File: src/rtl/apb_slv_memory_ws.sv
// apb_slv_memory_ws: APB3 completer memory with byte strobes,
// fixed wait states, optional read-only upper region and PSLVERR.
module apb_slv_memory_ws #(
    parameter int DATA_SIZE   = 32,
    parameter int ADDR_SIZE   = 8,
    parameter int MEM_DEPTH   = 32,
    parameter int WAIT_STATES = 1,
    parameter int RO_BASE     = MEM_DEPTH
) (
    input  logic                   PCLK,
    input  logic                   PRESET,
    input  logic [ADDR_SIZE-1:0]   PADDR,
    input  logic                   PSEL,
    input  logic                   PENABLE,
    input  logic                   PWRITE,
    input  logic [DATA_SIZE-1:0]   PWDATA,
    input  logic [DATA_SIZE/8-1:0] PSTROBE,
    output logic                   PREADY,
    output logic [DATA_SIZE-1:0]   PRDATA,
    output logic                   PSLVERR
);

    localparam int NB = DATA_SIZE / 8;
    localparam int CW = (WAIT_STATES > 0) ? $clog2(WAIT_STATES + 1) : 1;
    localparam int AW = (MEM_DEPTH > 1) ? $clog2(MEM_DEPTH) : 1;

    localparam logic [ADDR_SIZE:0] DEPTH_L = (ADDR_SIZE + 1)'(MEM_DEPTH);
    localparam logic [ADDR_SIZE:0] RO_L    = (ADDR_SIZE + 1)'(RO_BASE);
    localparam logic [CW-1:0]      WS_L    = CW'(WAIT_STATES);

    localparam logic [1:0] ST_IDLE = 2'd0;
    localparam logic [1:0] ST_WAIT = 2'd1;
    localparam logic [1:0] ST_DONE = 2'd2;

    logic [1:0]           state;
    logic [1:0]           nxt_state;
    logic [CW-1:0]        cnt;
    logic [CW-1:0]        nxt_cnt;

    logic [AW-1:0]        addr_q;
    logic                 write_q;
    logic [DATA_SIZE-1:0] wdata_q;
    logic [NB-1:0]        strb_q;
    logic                 err_q;

    logic [DATA_SIZE-1:0] mem [MEM_DEPTH];

    logic                 setup;
    logic                 access;
    logic [ADDR_SIZE:0]   paddr_ext;
    logic                 req_err;
    logic                 in_idle;
    logic                 enter_done;
    logic [AW-1:0]        rd_idx;
    logic                 rd_err;
    logic                 rd_wr;

    assign setup     = PSEL & ~PENABLE;
    assign access    = PSEL & PENABLE;
    assign paddr_ext = {1'b0, PADDR};
    assign req_err   = (paddr_ext >= DEPTH_L) |
                       (PWRITE & (paddr_ext >= RO_L));

    // With zero wait states DONE is entered straight from the setup
    // cycle, so the live bus fields are used instead of the latches.
    assign in_idle    = (state == ST_IDLE);
    assign enter_done = (nxt_state == ST_DONE) && (state != ST_DONE);
    assign rd_idx     = in_idle ? PADDR[AW-1:0] : addr_q;
    assign rd_err     = in_idle ? req_err : err_q;
    assign rd_wr      = in_idle ? PWRITE : write_q;

    // Next-state and wait counter
    always_comb begin
        nxt_state = state;
        nxt_cnt   = cnt;
        unique case (state)
            ST_IDLE: begin
                if (setup) begin
                    if (WAIT_STATES == 0) begin
                        nxt_state = ST_DONE;
                    end else begin
                        nxt_state = ST_WAIT;
                        nxt_cnt   = CW'(1);
                    end
                end
            end
            ST_WAIT: begin
                if (access) begin
                    if (cnt == WS_L) begin
                        nxt_state = ST_DONE;
                        nxt_cnt   = '0;
                    end else begin
                        nxt_cnt = cnt + CW'(1);
                    end
                end else begin
                    nxt_state = ST_IDLE;
                    nxt_cnt   = '0;
                end
            end
            ST_DONE: begin
                nxt_state = ST_IDLE;
            end
            default: begin
                nxt_state = ST_IDLE;
                nxt_cnt   = '0;
            end
        endcase
    end

    // State, request latches and registered bus outputs
    always_ff @(posedge PCLK or posedge PRESET) begin
        if (PRESET) begin
            state   <= ST_IDLE;
            cnt     <= '0;
            addr_q  <= '0;
            write_q <= 1'b0;
            wdata_q <= '0;
            strb_q  <= '0;
            err_q   <= 1'b0;
            PREADY  <= 1'b0;
            PSLVERR <= 1'b0;
            PRDATA  <= '0;
        end else begin
            state <= nxt_state;
            cnt   <= nxt_cnt;
            if (in_idle && setup) begin
                addr_q  <= PADDR[AW-1:0];
                write_q <= PWRITE;
                wdata_q <= PWDATA;
                strb_q  <= PSTROBE;
                err_q   <= req_err;
            end
            PREADY  <= enter_done;
            PSLVERR <= enter_done & rd_err;
            if (enter_done && !rd_wr) begin
                PRDATA <= rd_err ? '0 : mem[rd_idx];
            end
        end
    end

    // Strobed write commit on the edge leaving DONE; contents not reset
    always_ff @(posedge PCLK) begin
        if (!PRESET && (state == ST_DONE) && write_q && !err_q) begin
            for (int i = 0; i < NB; i++) begin
                if (strb_q[i]) begin
                    mem[addr_q][8*i +: 8] <= wdata_q[8*i +: 8];
                end
            end
        end
    end

endmodule

File: config.mk
export PLATFORM = ihp-sg13g2
export DESIGN_NAME = apb_slv_memory_ws
export DESIGN_NICKNAME = d
export VERILOG_FILES = /design/src/rtl/apb_slv_memory_ws.sv
export SDC_FILE = /design/constraint.sdc
export NUM_CORES = 1
export LEC_CHECK = 0
export ABC_AREA = 1
export BUFFER_PORTS_ARGS = -buffer_cell sg13g2_buf_2
export CORE_MARGIN = 35
export CORE_UTILIZATION = 60
export CTS_CLUSTER_DIAMETER = 80
export DETAILED_ROUTE_END_ITERATION = 10
export PLACE_DENSITY = 0.91
export SYNTH_ARGS = -nofsm -noshare
export SYNTH_HDL_FRONTEND = slang
export SYNTH_SLANG_ARGS = --single-unit
File: constraint.sdc
create_clock -name PCLK -period 5.15 [get_ports PCLK]
set_clock_uncertainty 0.2 [all_clocks]
set_input_delay 0.515 -clock PCLK [delete_from_list [all_inputs] [get_ports PCLK]]
set_output_delay 0.515 -clock PCLK [all_outputs]
set_load 0.01 [all_outputs]
== After elaboration in Yosys (flattened, before gate mapping) ==
Memories as Yosys holds them, arrays and structs flattened.
Cells that the tools add are included.
Storage, ports and cells
  bits in registers: 80
  memory bits (writable): 1024
  input bits: 49
  output and inout port bits: 34
  memories: 1
Memory list
  mem: words 32, bits a word 32, rd ports 1, clocked after memory_dff 0, wr ports 1, RTL line 46  | logic [DATA_SIZE-1:0] mem [MEM_DEPTH];
Operators by class
  add/subtract/negate cells: 1
  order comparisons: 1
  eq/ne operators: 5
  muxes and demuxes: 24
  bitwise gates (word level): 7
  reduce and logical (&&, ||, !) cells: 11
Operator list (number)
  $mux 32: 1
  $mux 1: 17
  $ge 8x6->1 const B: 1
  $logic_and 1x1->1: 6
  $mux 2: 3
  $mux 5: 1
  $and 1x1->1: 4
  $eq 2x2->1 const B: 2
  $ne 2x2->1 const B: 2
  $pmux 2 s2: 1
  $logic_not 1->1: 3
  $pmux 1 s3: 1
  $eq 2x1->1 const B: 1
  $logic_not 2->1: 1
  $not 1->1: 2
  $reduce_and 2->1: 1
  $add 1x1->1 const B: 1
  $or 1x1->1: 1

== Longest topological paths before layout ==
Gate-level depths: netlist of the first run.
  word-level depth: 7
  mapped depth: 18
  depth with buffers taken out: 13

== Least setup slack after synthesis of the first run ==
No wires, ideal clock.
  path type: input -> register
  start: input port PRESET
  end: memory mem[11][15]
  data arrival time: 2.697 ns
  slack: 2.124 ns
  stages: 10
  path buffers: 4
  path through: inv_1 > nand3_1 > nor3_2 > and2_1 > buf_4 > buf_4 > nand2_1 > buf_2 > buf_4 > o21ai_1
Between the ends
  cells in the longest elaborated chain, start to end: 6
RTL lines
  start, declared: RTL line 11  | input logic PRESET,
  $logic_not 1->1: RTL line 143  | if (!PRESET && (state == ST_DONE) && write_q && !err_q) begin
  $logic_and 1x1->1 (3 in a row): RTL line 143
  $mux 1: RTL line 143
  $mux 1 (implied by the code): RTL line 146  | mem[addr_q][8*i +: 8] <= wdata_q[8*i +: 8];
  end, declared: RTL line 46
Every way passes these cells.

== Worst setup path after layout of the first run ==
  start: register state[0]
  end: register PRDATA[19]
Between the ends
  cells in the longest elaborated chain, start to end: 6
  elaborated cells between the ends (all ways): 16
RTL lines
  start, declared: RTL line 35  | logic [1:0] state;
  start signal, assigned: RTL line 124  | state <= nxt_state;
  parallel branches: the longest is 6 deep, another holds $mem_v2 32x32
  end signal, assigned: RTL line 136  | PRDATA <= rd_err ? '0 : mem[rd_idx];
  end, declared: RTL line 19  | output logic [DATA_SIZE-1:0] PRDATA,
Several ways; the timed one is not identified.
A chain may end at the register's enable or synchronous reset.

==> key figures, run 1 <==
Status
  – Status: finished, violations left
  – Failing checks: max-fanout violations

Logic synthesis
  – Post-synth top area cell: dfrbpq_1
  – Synthesized instance count: 6422
  – Register area share after synthesis: 0.530
  – Synthesized flop and latch total: about 1100
  – Synth warn: 1
  – Most used DFF post-synth: dfrbpq_1
  – Yosys top cell area share: 0.530
  – Distinct cells, synth: 25
  – Post-Syn Area per Cell: 15.9 um^2
  – Synth area leaders: dfrbpq_1 (53%), nand2_1 (12%), o21ai_1 (9.3%)
  – Post-Synthesis Cell Area: 0.102 mm^2

Floorplan
  – Die Ht: 482 um
  – Initial Util: 0.606
  – Cell Rows: 108
  – Die area: 0.232 mm^2
  – Die width: approximately 480 um
  – I/O Pins: 83
  – Area of the core: approximately 0.17 mm^2
  – Tapcells: 0

Min path
  – Hold path cells: 3
  – Hold Path Class: in -> reg

Timing
  – Final period util: 0.624
  – Setup TNS: 0 ps
  – Setup ws final: approximately 1900 ps
  – RSZ-0062 raised after global routing: false
  – Crit path time final: 3220 ps
  – Slew headroom: 0.640
  – Max-slew violations: 0
  – Final-report hold violation count: 0
  – Endpoints failing setup: 0
  – Worst Tran Pin Value: 903 ps
  – Max Freq: 311 MHz
  – Max-fanout violation count: 1

Placed design
  – RePlAce Congestion: 0.484
  – Hpwl dp: 166000 um
  – Area after DPL: 0.106 mm^2
  – Port-buffer cells: slightly above 80
  – DP Worst Slack: 2140 ps

Global routing
  – Largest net degree at the start of global routing: 17
  – Overflow after GRT: 0
  – First-pass GRT wire length: 356000 um
  – Vias in the first global route: 48200
  – All-Layer GR Usage: 0.128
  – Initial antenna violation count: 0

Clock network
  – Hold-fix buffers, CTS: 4
  – Post_cts resized: 0
  – Clock tree buffer depth: 4
  – Clk slew on worst S/H paths: 30 ps
  – CTS tree: built
  – Setup Buffers After CTS: 0
  – H-tree levels: 5
  – Num CTS Buffers: approximately 190
  – Clock root cell: buf_16
  – CTS Sinks: 1103
  – Clock Latency Late Sink: between 400 and 500 ps

Pwr
  – Sw frac: 0.197
  – Pwr/cell area: 193 mW/mm^2
  – P_leak: approximately 4 uW
  – Reg power frac: 0.531
  – Logic pwr share: 0.093
  – Clock Power Share: 0.376
  – IR drop worst, VDD: 10800 uV
  – Int Pwr: 17900 uW
  – Net Sw Power: 4390 uW

Drt
  – WL/cell: between 30 and 40 um
  – DRC viols: 0
  – Vias: 50900
  – Via density per instance: 6.48
  – Starting DRT DRC Count: between 4000 and 5000
  – WL Metal4: 28500 um
  – Detail Route Metal3 WL: between 90000 and 100000 um
  – WL Metal2: 112000 um
  – Final ANT Viol Nets: 0
  – Routed WL: about 240000 um
  – DRT Pass-1 Iters: 7

Critical path
  – Critical path cell sequence: nor2_2 > buf_1 > nor2_1 > a21oi_1 > inv_1 > buf_1 > buf_1 > buf_1 > nand3_1 > nand3_1 > nand3_1 > nand2_1
  – Most common cell on crit path: buf_1
  – Maximum fanout along the worst path: 8
  – Worst path bufs/invs: 5
  – Arrival @ worst endpoint: 3300 ps
  – R2r worst-path depth: 12
  – Critical path type: reg -> reg
  – WP depth: 12
  – Worst setup EP type: flop
  – Critical Path RT: around 5200 ps
  – CP max stage cell: a21oi_1
  – CP top delay family: buffers and inverters
  – CP Launch Type: flop
  – CP peak stage delay: 670 ps

Flow run
  – Max_cap viols: 0

Finish
  – Layout cell share with drive strength beyond 1: 0.0386
  – N_diodes: 0
  – Post-layout nets: 7887
  – Layout area overhead: 13.2%
  – Fin area: 0.115 mm^2
-- area by class of cell --
class	count	area [um^2]
fill	7084	52800
inverter	239	1310
tie	1024	7430
sequential	1103	54000
timing repair buffer	841	6290
clock inverter	4	30.8
clock buffer	199	9030
multi-input combinational	4441	37200
-- power by group through the flow --
stage | registers (uW) | clock network (uW) | logic [uW]
after floorplan | 11900 | 0 | 1560
after global placement | 11900 | 0 | 1900
after detailed placement | 11900 | 0 | 1940
after CTS | 11800 | 8340 | 2000
after global routing | 11900 | 8640 | 2250
final | 11800 | 8390 | 2080
-- metal layers --
layer	share of wire	global-route usage	vias to the layer above
Metal5	0.0025	0.000102	-
Metal4	0.12	0.0219	77
Metal3	0.40	0.184	3576
Metal2	0.48	0.320	23600
Metal1	-	-	23600
-- placed cells by master (no fill, tap or decap) --
master | netlist | final
nand2_1 | 1668 | 1668
dfrbpq_1 | 1103 | 1103
o21ai_1 | 1040 | 1040
tiehi | 1 | 1024
nand3_1 | 1015 | 1015
buf_1 | 123 | 754
nand2b_1 | 571 | 571
inv_1 | 236 | 237
buf_16 | 9 | 199
buf_2 | 143 | 83
nor2_1 | 72 | 72
a21oi_1 | 48 | 48
nand2_2 | 12 | 12
mux2_1 | 4 | 4
and2_1 | 4 | 4
inv_2 | 2 | 4
dlygate4sd3_1 | 0 | 4
nor2b_1 | 2 | 2
inv_4 | 1 | 2
nor4_1 | 1 | 1
nor3_2 | 1 | 1
nor2_2 | 1 | 1
nor4_2 | 1 | 1
or3_1 | 1 | 1
-- synthesized netlist by cell type (2+ instances only) --
library cell and n:
dfrbpq_1 1103, buf_2 143, buf_1 123, o21ai_1 1040
nand2_2 12, buf_4 203, mux2_1 4, inv_2 2
nand2_1 1668, inv_1 236, buf_8 160, buf_16 9
and2_1 4, nor2_1 72, nand2b_1 571, nor2b_1 2
nand3_1 1015, a21oi_1 48
-- flip-flops by register name, summed over array words and instances, names as in the netlist --
signal   cells
err_q        1
addr_q       5
state        1
PSLVERR      1
cnt          1
wdata_q     32
PREADY       1
write_q      1
mem       1024
PRDATA      32
strb_q       4
-- through the flow --
step                      hold slack, ps  total power, uW  utilization  cells
after global placement              74.2            13800        0.632   7644
after floorplan                     65.0            13500            -   7445
after detailed placement            78.6            13900        0.632   7644
after global routing                1.92            22700        0.686   7851
final                               80.8            22300        0.686   7851
after CTS                           4.73            22200        0.686   7851
-- cells by family (layout without fill, tap and decap cells) --
| group | Yosys count | count (layout) | share of synthesized area |
|---|---|---|---|
| simple gates | 3349 | 3349 | 0.268 |
| flops | 1103 | 1103 | 0.530 |
| compound gates | 1088 | 1088 | 0.0969 |
| buf+inv | 877 | 1283 | 0.104 |
| mux | 4 | 4 | 0.000712 |
| other cells | 1 | 1024 | 0.0000712 |
-- final timing paths --
path                       startpoint          to  slack [ps]
setup reg to reg             state[0]  PRDATA[19]        1930
hold reg to reg            mem[17][1]  mem[17][1]          90
setup / recovery             state[0]  PRDATA[19]        1930
hold / removal              PWDATA[1]  wdata_q[1]          80
min in group asynchronous      PRESET   addr_q[0]         270
max in group asynchronous      PRESET  PRDATA[17]        3370
-- worst min-delay path: cells and delay by family --
kind,cells,cell delay (ps)
AO/OA/AOI/OAI,1,30
buffers and inverters,1,50
AND/OR/NAND/NOR,1,30
(Power assumes the default switching activity.)
==> run 2: changes to the inputs <==
==> constraint.sdc (replaced) <==
create_clock -name PCLK -period 2.97 [get_ports PCLK]
set_clock_uncertainty 0.2 [all_clocks]
set_input_delay 0.297 -clock PCLK [delete_from_list [all_inputs] [get_ports PCLK]]
set_output_delay 0.297 -clock PCLK [all_outputs]
set_load 0.01 [all_outputs]
==> run 2 against run 1 <==
The flow still finishes with violations (max-fanout violations). Global-route usage up 1.2 points. Register-to-register slack lost 1800 ps. Wire length increased by 9.5%. Count of clock-buffer cells in the layout increased by 1. Critical path depth rose by 2. Hold slack improved by 4.8 ps. Combinational power grew 84%.
==> key figures, run 2 (same netlist as run 1, synthesis figures left out) <==
Finish
  – Post-layout nets: 8008
  – Most common cell after layout, fill and taps aside: nand2_1
  – Filler Cells Inserted: 6856
  – Max FFs per register: a little over 1000
  – Reg with most FFs: mem
  – Leading cell types in the layout, fill and taps excluded: nand2_1 (1667), dfrbpq_1 (1103), o21ai_1 (1040)
  – Layout area overhead: 14.7%
  – Layout cell share with drive strength beyond 1: 0.0450
  – Final core utilization: 0.695
  – Seq. cell area: 0.0540 mm^2
  – N_diodes: 0
  – Multi-input gate area: 0.0372 mm^2
  – Biggest regs: mem x1024, PRDATA x32, wdata_q x32

Floorplan
  – I/O Pins: 83
  – Initial Util: 0.606
  – Die area: 0.232 mm^2
  – Cell Rows: 108
  – Tapcells: 0
  – Die width: 482 um
  – Area of the core: 0.168 mm^2
  – Die Ht: 482 um

Timing
  – Setup ws final: between 100 and 150 ps
  – Crit path time final: 2830 ps
  – Setup TNS: 0 ps
  – Worst Tran Pin Value: around 650 ps
  – RSZ-0062 raised after global routing: false
  – Final-report hold violation count: 0
  – Final period util: 0.951
  – Max Freq: between 300 and 400 MHz
  – Max-fanout violation count: 1
  – Slew headroom: 0.741
  – Min Hold Slack: approximately 86 ps
  – Endpoints failing setup: 0
  – Max-slew violations: 0

Clock network
  – Clock tree buffer depth: 4
  – Num CTS Buffers: 188
  – Clock Latency Late Sink: roughly 420 ps
  – H-tree levels: 5
  – CTS Sinks: 1103
  – Setup Buffers After CTS: 0
  – Clk slew on worst S/H paths: roughly 20 ps
  – CTS tree: built
  – Clock root cell: buf_16

Min path
  – Hold path cells: 2
  – Hold EP: mem[4][6]
  – Hold Path Class: reg -> reg
  – Hold path start: mem[4][6]

Global routing
  – First-pass GRT wire length: between 300000 and 400000 um
  – All-Layer GR Usage: 0.140
  – Vias in the first global route: 50200
  – Largest net degree at the start of global routing: 17
  – Overflow after GRT: 0
  – Initial antenna violation count: 1

Pwr
  – IR drop worst, VDD: 10100 uV
  – P_leak: 4.09 uW
  – Pwr/cell area: between 300 and 400 mW/mm^2

Placed design
  – Hpwl dp: 170000 um
  – RePlAce Congestion: approximately 0.5
  – Port-buffer cells: 82
  – DP Worst Slack: 367 ps

Critical path
  – Maximum fanout along the worst path: 8
  – R2R Path Start: PREADY
  – Reg2reg end: PRDATA[0]
  – R2R setup slack: approximately 140 ps
  – Arrival @ worst endpoint: 2910 ps
  – R2r worst-path depth: 14
  – Critical path type: reg -> reg
  – CP Launch Type: flop
  – Critical Path RT: 3050 ps
  – Worst setup EP type: flop

Status
  – Status: finished, violations left
  – Failing checks: max-fanout violations

Flow run
  – Max_cap viols: 0

Drt
  – Via density per instance: 6.73
  – Starting DRT DRC Count: 5742
  – Detail Route Metal3 WL: 99100 um
  – WL Metal2: 117000 um
  – Routed WL: between 200000 and 300000 um
  – WL/cell: 32.5 um
  – DRC viols: 0
  – DRT Pass-1 Iters: 5
  – Vias: 53600
  – WL Metal4: 42000 um
  – Final ANT Viol Nets: 0
==> run 2: cell count changes in the layout (fill, tap and decap cells not counted) <==
| cell | previous run | this run |
|---|---|---|
| buf_16 | 199 | 200 |
| nand2_2 | 12 | 13 |
| dlygate4sd3_1 | 4 | 46 |
| buf_4 | 0 | 8 |
| buf_8 | 0 | 7 |
| inv_4 | 2 | 1 |
| buf_1 | 754 | 778 |
| buf_2 | 83 | 123 |
| inv_1 | 237 | 236 |
| nand2_1 | 1668 | 1667 |
==> run 2: layer usage <==
layer	global-route usage	up-vias	share of wire
Metal5	0.00102	-	0.0038
Metal4	0.0418	124	0.16
Metal3	0.192	4697	0.38
Metal2	0.345	24900	0.45
Metal1	-	23900	-
==> run 2: worst max-delay path by stage <==
stage / from / to / slack, ps / cells after the start
after floorplan: PRESET / mem[11][15] / 160 / 10
after global placement: state[0] / PRDATA[14] / 440 / 16
after detailed placement: state[0] / PRDATA[18] / 370 / 14
after CTS: PREADY / PRDATA[6] / 240 / 13
after global routing: PREADY / PRDATA[0] / 50 / 14
final: PREADY / PRDATA[0] / 140 / 14
==> run 2: layout make-up <==
class / count / area share
flip-flops and latches: 1103 / 0.462
inverters: 239 / 0.0112
repair buffers: 962 / 0.0667
clock buffers: 200 / 0.0776
multi-input cells: 4441 / 0.318
tie cells: 1024 / 0.0636
clock inverters: 2 / 0.000124
==> run 2: worst max-delay path: stages, from the launching register on <==
cell and delay, ps:
dfrbpq_1 230, nor2_2 190, buf_1 240, nand2_2 150
nand2_2 180, buf_2 230, buf_2 210, buf_2 170
buf_1 210, nand3_1 120, nand3_1 70, nand3_1 180
nand3_1 90, nand3_1 130, nand2_1 90
==> run 2: repair_timing <==
item,4_1_cts,5_1_grt
hold endpoints to repair,46,0
endpoints found under the setup margin,0,1
hold buffers,46,0
resized for setup,0,1
==> run 2: where the power goes <==
part / total [uW] / switching, uW / internal (uW)
clock network: 14800 / 4980 / 9800
registers: 20500 / 125 / 20400
logic: 3820 / 2800 / 1010
==> run 2: stage by stage <==
step	instance area, um^2	instances	power [uW]
after floorplan	109000	7445	23300
after global placement	107000	7723	24100
after detailed placement	107000	7723	24100
after CTS	117000	7971	38700
after global routing	117000	7971	39800
final	117000	7971	39100
==> run 3: changes to the inputs <==
--- a/config.mk
+++ b/config.mk
@@ -7,10 +7,12 @@
 export LEC_CHECK = 0
 export ABC_AREA = 1
 export BUFFER_PORTS_ARGS = -buffer_cell sg13g2_buf_2
+export CORE_ASPECT_RATIO = 0.7
 export CORE_MARGIN = 35
 export CORE_UTILIZATION = 60
 export CTS_CLUSTER_DIAMETER = 80
 export DETAILED_ROUTE_END_ITERATION = 10
+export GPL_ROUTABILITY_DRIVEN = 0
 export PLACE_DENSITY = 0.91
 export SYNTH_ARGS = -nofsm -noshare
 export SYNTH_HDL_FRONTEND = slang
==> run 3 against run 2 <==
The flow still finishes with violations (max-fanout violations). Clock power is essentially flat. Hold slack is essentially flat. First-iteration DRC count shrank 12%. Worst setup slack gained 93 ps. Highest routed layer unchanged.
==> key figures, run 3 (same netlist as run 1, synthesis figures left out) <==
Critical path
  – Critical path type: reg -> reg
  – Arrival @ worst endpoint: 2820 ps
  – R2R Path Start: state[0]
  – Most common cell on crit path: nand2_1
  – Critical path cell sequence: nor2_2 > buf_2 > nor2_1 > a21oi_1 > inv_2 > buf_1 > nand3_1 > nand2_1 > nand2_1 > nand3_1 > nand2_1
  – Critical Path RT: around 3100 ps
  – Worst path bufs/invs: 3
  – CP peak stage delay: roughly 480 ps
  – CP top delay family: simple AND/OR/NAND/NOR gates
  – Worst Setup SP: state[0]
  – Worst setup EP type: flop
  – CP max stage cell: a21oi_1
  – Maximum fanout along the worst path: 8
  – CP Launch Type: flop

Floorplan
  – Initial Util: 0.608
  – Cell Rows: 90
  – Die area: 0.233 mm^2
  – Die Ht: ~410 um
  – I/O Pins: 83
  – Area of the core: 0.168 mm^2
  – Tapcells: 0
  – Die width: approximately 560 um

Finish
  – Leading cell types in the layout, fill and taps excluded: nand2_1 (1668), dfrbpq_1 (1103), o21ai_1 (1040)
  – Max FFs per register: 1024
  – Final core utilization: 0.697
  – Most common cell after layout, fill and taps aside: nand2_1
  – N_diodes: 0
  – Post-layout nets: about 8000
  – Layout area overhead: 14.7%
  – Reg with most FFs: mem
  – Fin area: 0.117 mm^2
  – Biggest regs: mem x1024, PRDATA x32, wdata_q x32
  – Layout cell share with drive strength beyond 1: 0.0436

Placed design
  – DP Worst Slack: 328 ps
  – Port-buffer cells: 82
  – Area after DPL: 0.107 mm^2
  – Hpwl dp: 178000 um

Timing
  – Max-slew violations: 0
  – Endpoints failing setup: 0
  – Worst Tran Pin Value: 766 ps
  – Max-fanout violation count: 1
  – RSZ-0062 raised after global routing: false
  – Setup TNS: 0 ps
  – Slew headroom: 0.695
  – Max Freq: between 300 and 400 MHz
  – Final-report hold violation count: 0
  – Crit path time final: approximately 2700 ps
  – Setup ws final: 237 ps
  – Final period util: 0.920

Pwr
  – Power consumption: 38900 uW
  – P_leak: 4.02 uW
  – IR drop worst, VDD: 14100 uV
  – Logic pwr share: 0.100
  – Pwr/cell area: 333 mW/mm^2
  – Sw frac: 0.201
  – Net Sw Power: slightly below 8000 uW
  – Clock Power Share: 0.372
  – Reg power frac: 0.528
  – Int Pwr: 31100 uW

Drt
  – Via density per instance: 6.49
  – DRT Pass-1 Iters: 6
  – Vias: around 52000
  – Routed WL: 253000 um
  – Starting DRT DRC Count: 5027
  – DRC viols: 0
  – WL/cell: 31.8 um
  – Final ANT Viol Nets: 0

Clock network
  – Clock tree buffer depth: 4
  – H-tree levels: 5
  – Num CTS Buffers: around 190
  – CTS tree: built
  – Clk slew on worst S/H paths: 30 ps
  – Clock root cell: buf_16
  – Setup Buffers After CTS: 0
  – Clock Latency Late Sink: 430 ps
  – CTS Sinks: 1103

Status
  – Failing checks: max-fanout violations
  – Status: finished, violations left

Global routing
  – Vias in the first global route: between 40000 and 50000
  – All-Layer GR Usage: 0.134
  – Initial antenna violation count: 0
  – Largest net degree at the start of global routing: 17
  – Overflow after GRT: 0
  – First-pass GRT wire length: 374000 um

Min path
  – Hold path start: mem[18][29]
  – Hold Path Class: reg -> reg

Flow run
  – Max_cap viols: 0
==> run 3: final timing paths <==
path                          endpoint  slack (ps)  cells past startpoint
max                         PRDATA[12]         240                     11
min                        mem[18][29]          90                      2
max reg2reg                 PRDATA[12]         240                     11
min reg2reg                mem[18][29]          90                      2
max in group asynchronous   PRDATA[21]        1220                      6
min in group asynchronous    PRDATA[1]         360                      3
==> run 3: tightest hold or removal path, cell delays in order (launching register included) <==
cell	delay, ps
dfrbpq_1	170
nand2_1	40
o21ai_1	40
==> run 3: power groups by stage <==
stage	Sequential, uW	Combinational (uW)	Clock (uW)
2_1_floorplan	20600	2710	0
3_3_place_gp	20700	3480	0
3_5_place_dp	20700	3570	0
4_1_cts	20500	3720	14400
5_1_grt	20500	4170	14900
6_report	20500	3890	14500
==> run 3: metrics by stage <==
stage          cells  hold WS [ps]
2_1_floorplan   7445          65.0
3_3_place_gp    7729          74.2
3_5_place_dp    7729          78.6
4_1_cts         7974          87.0
5_1_grt         7974          96.6
6_report        7974          85.2
==> run 3: what timing repair did <==
| item | in CTS | in global routing |
|---|---|---|
| hold endpoints to repair | 47 | 0 |
| setup endpoints to repair | 0 | 1 |
| resized for setup | 0 | 1 |
| hold buffers | 47 | 0 |
==> run 3: cell type report <==
cell class              count  area [um^2]
tie cells                1024         7430
fillers                  6967        50700
multi-input cells        4441        37200
clock buffers             197         8940
flip-flops and latches   1103        54000
inverters                 239         1310
clock inverters             1         5.44
repair buffers            969         7880
==> run 3: metal layers <==
| metal | vias up | GRT usage | wire (um) |
|---|---|---|---|
| Metal5 | - | 0.00253 | 3040 |
| Metal4 | 268 | 0.0183 | 26800 |
| Metal3 | 3807 | 0.220 | 113000 |
| Metal2 | 23800 | 0.305 | 110000 |
| Metal1 | 23900 | - | - |
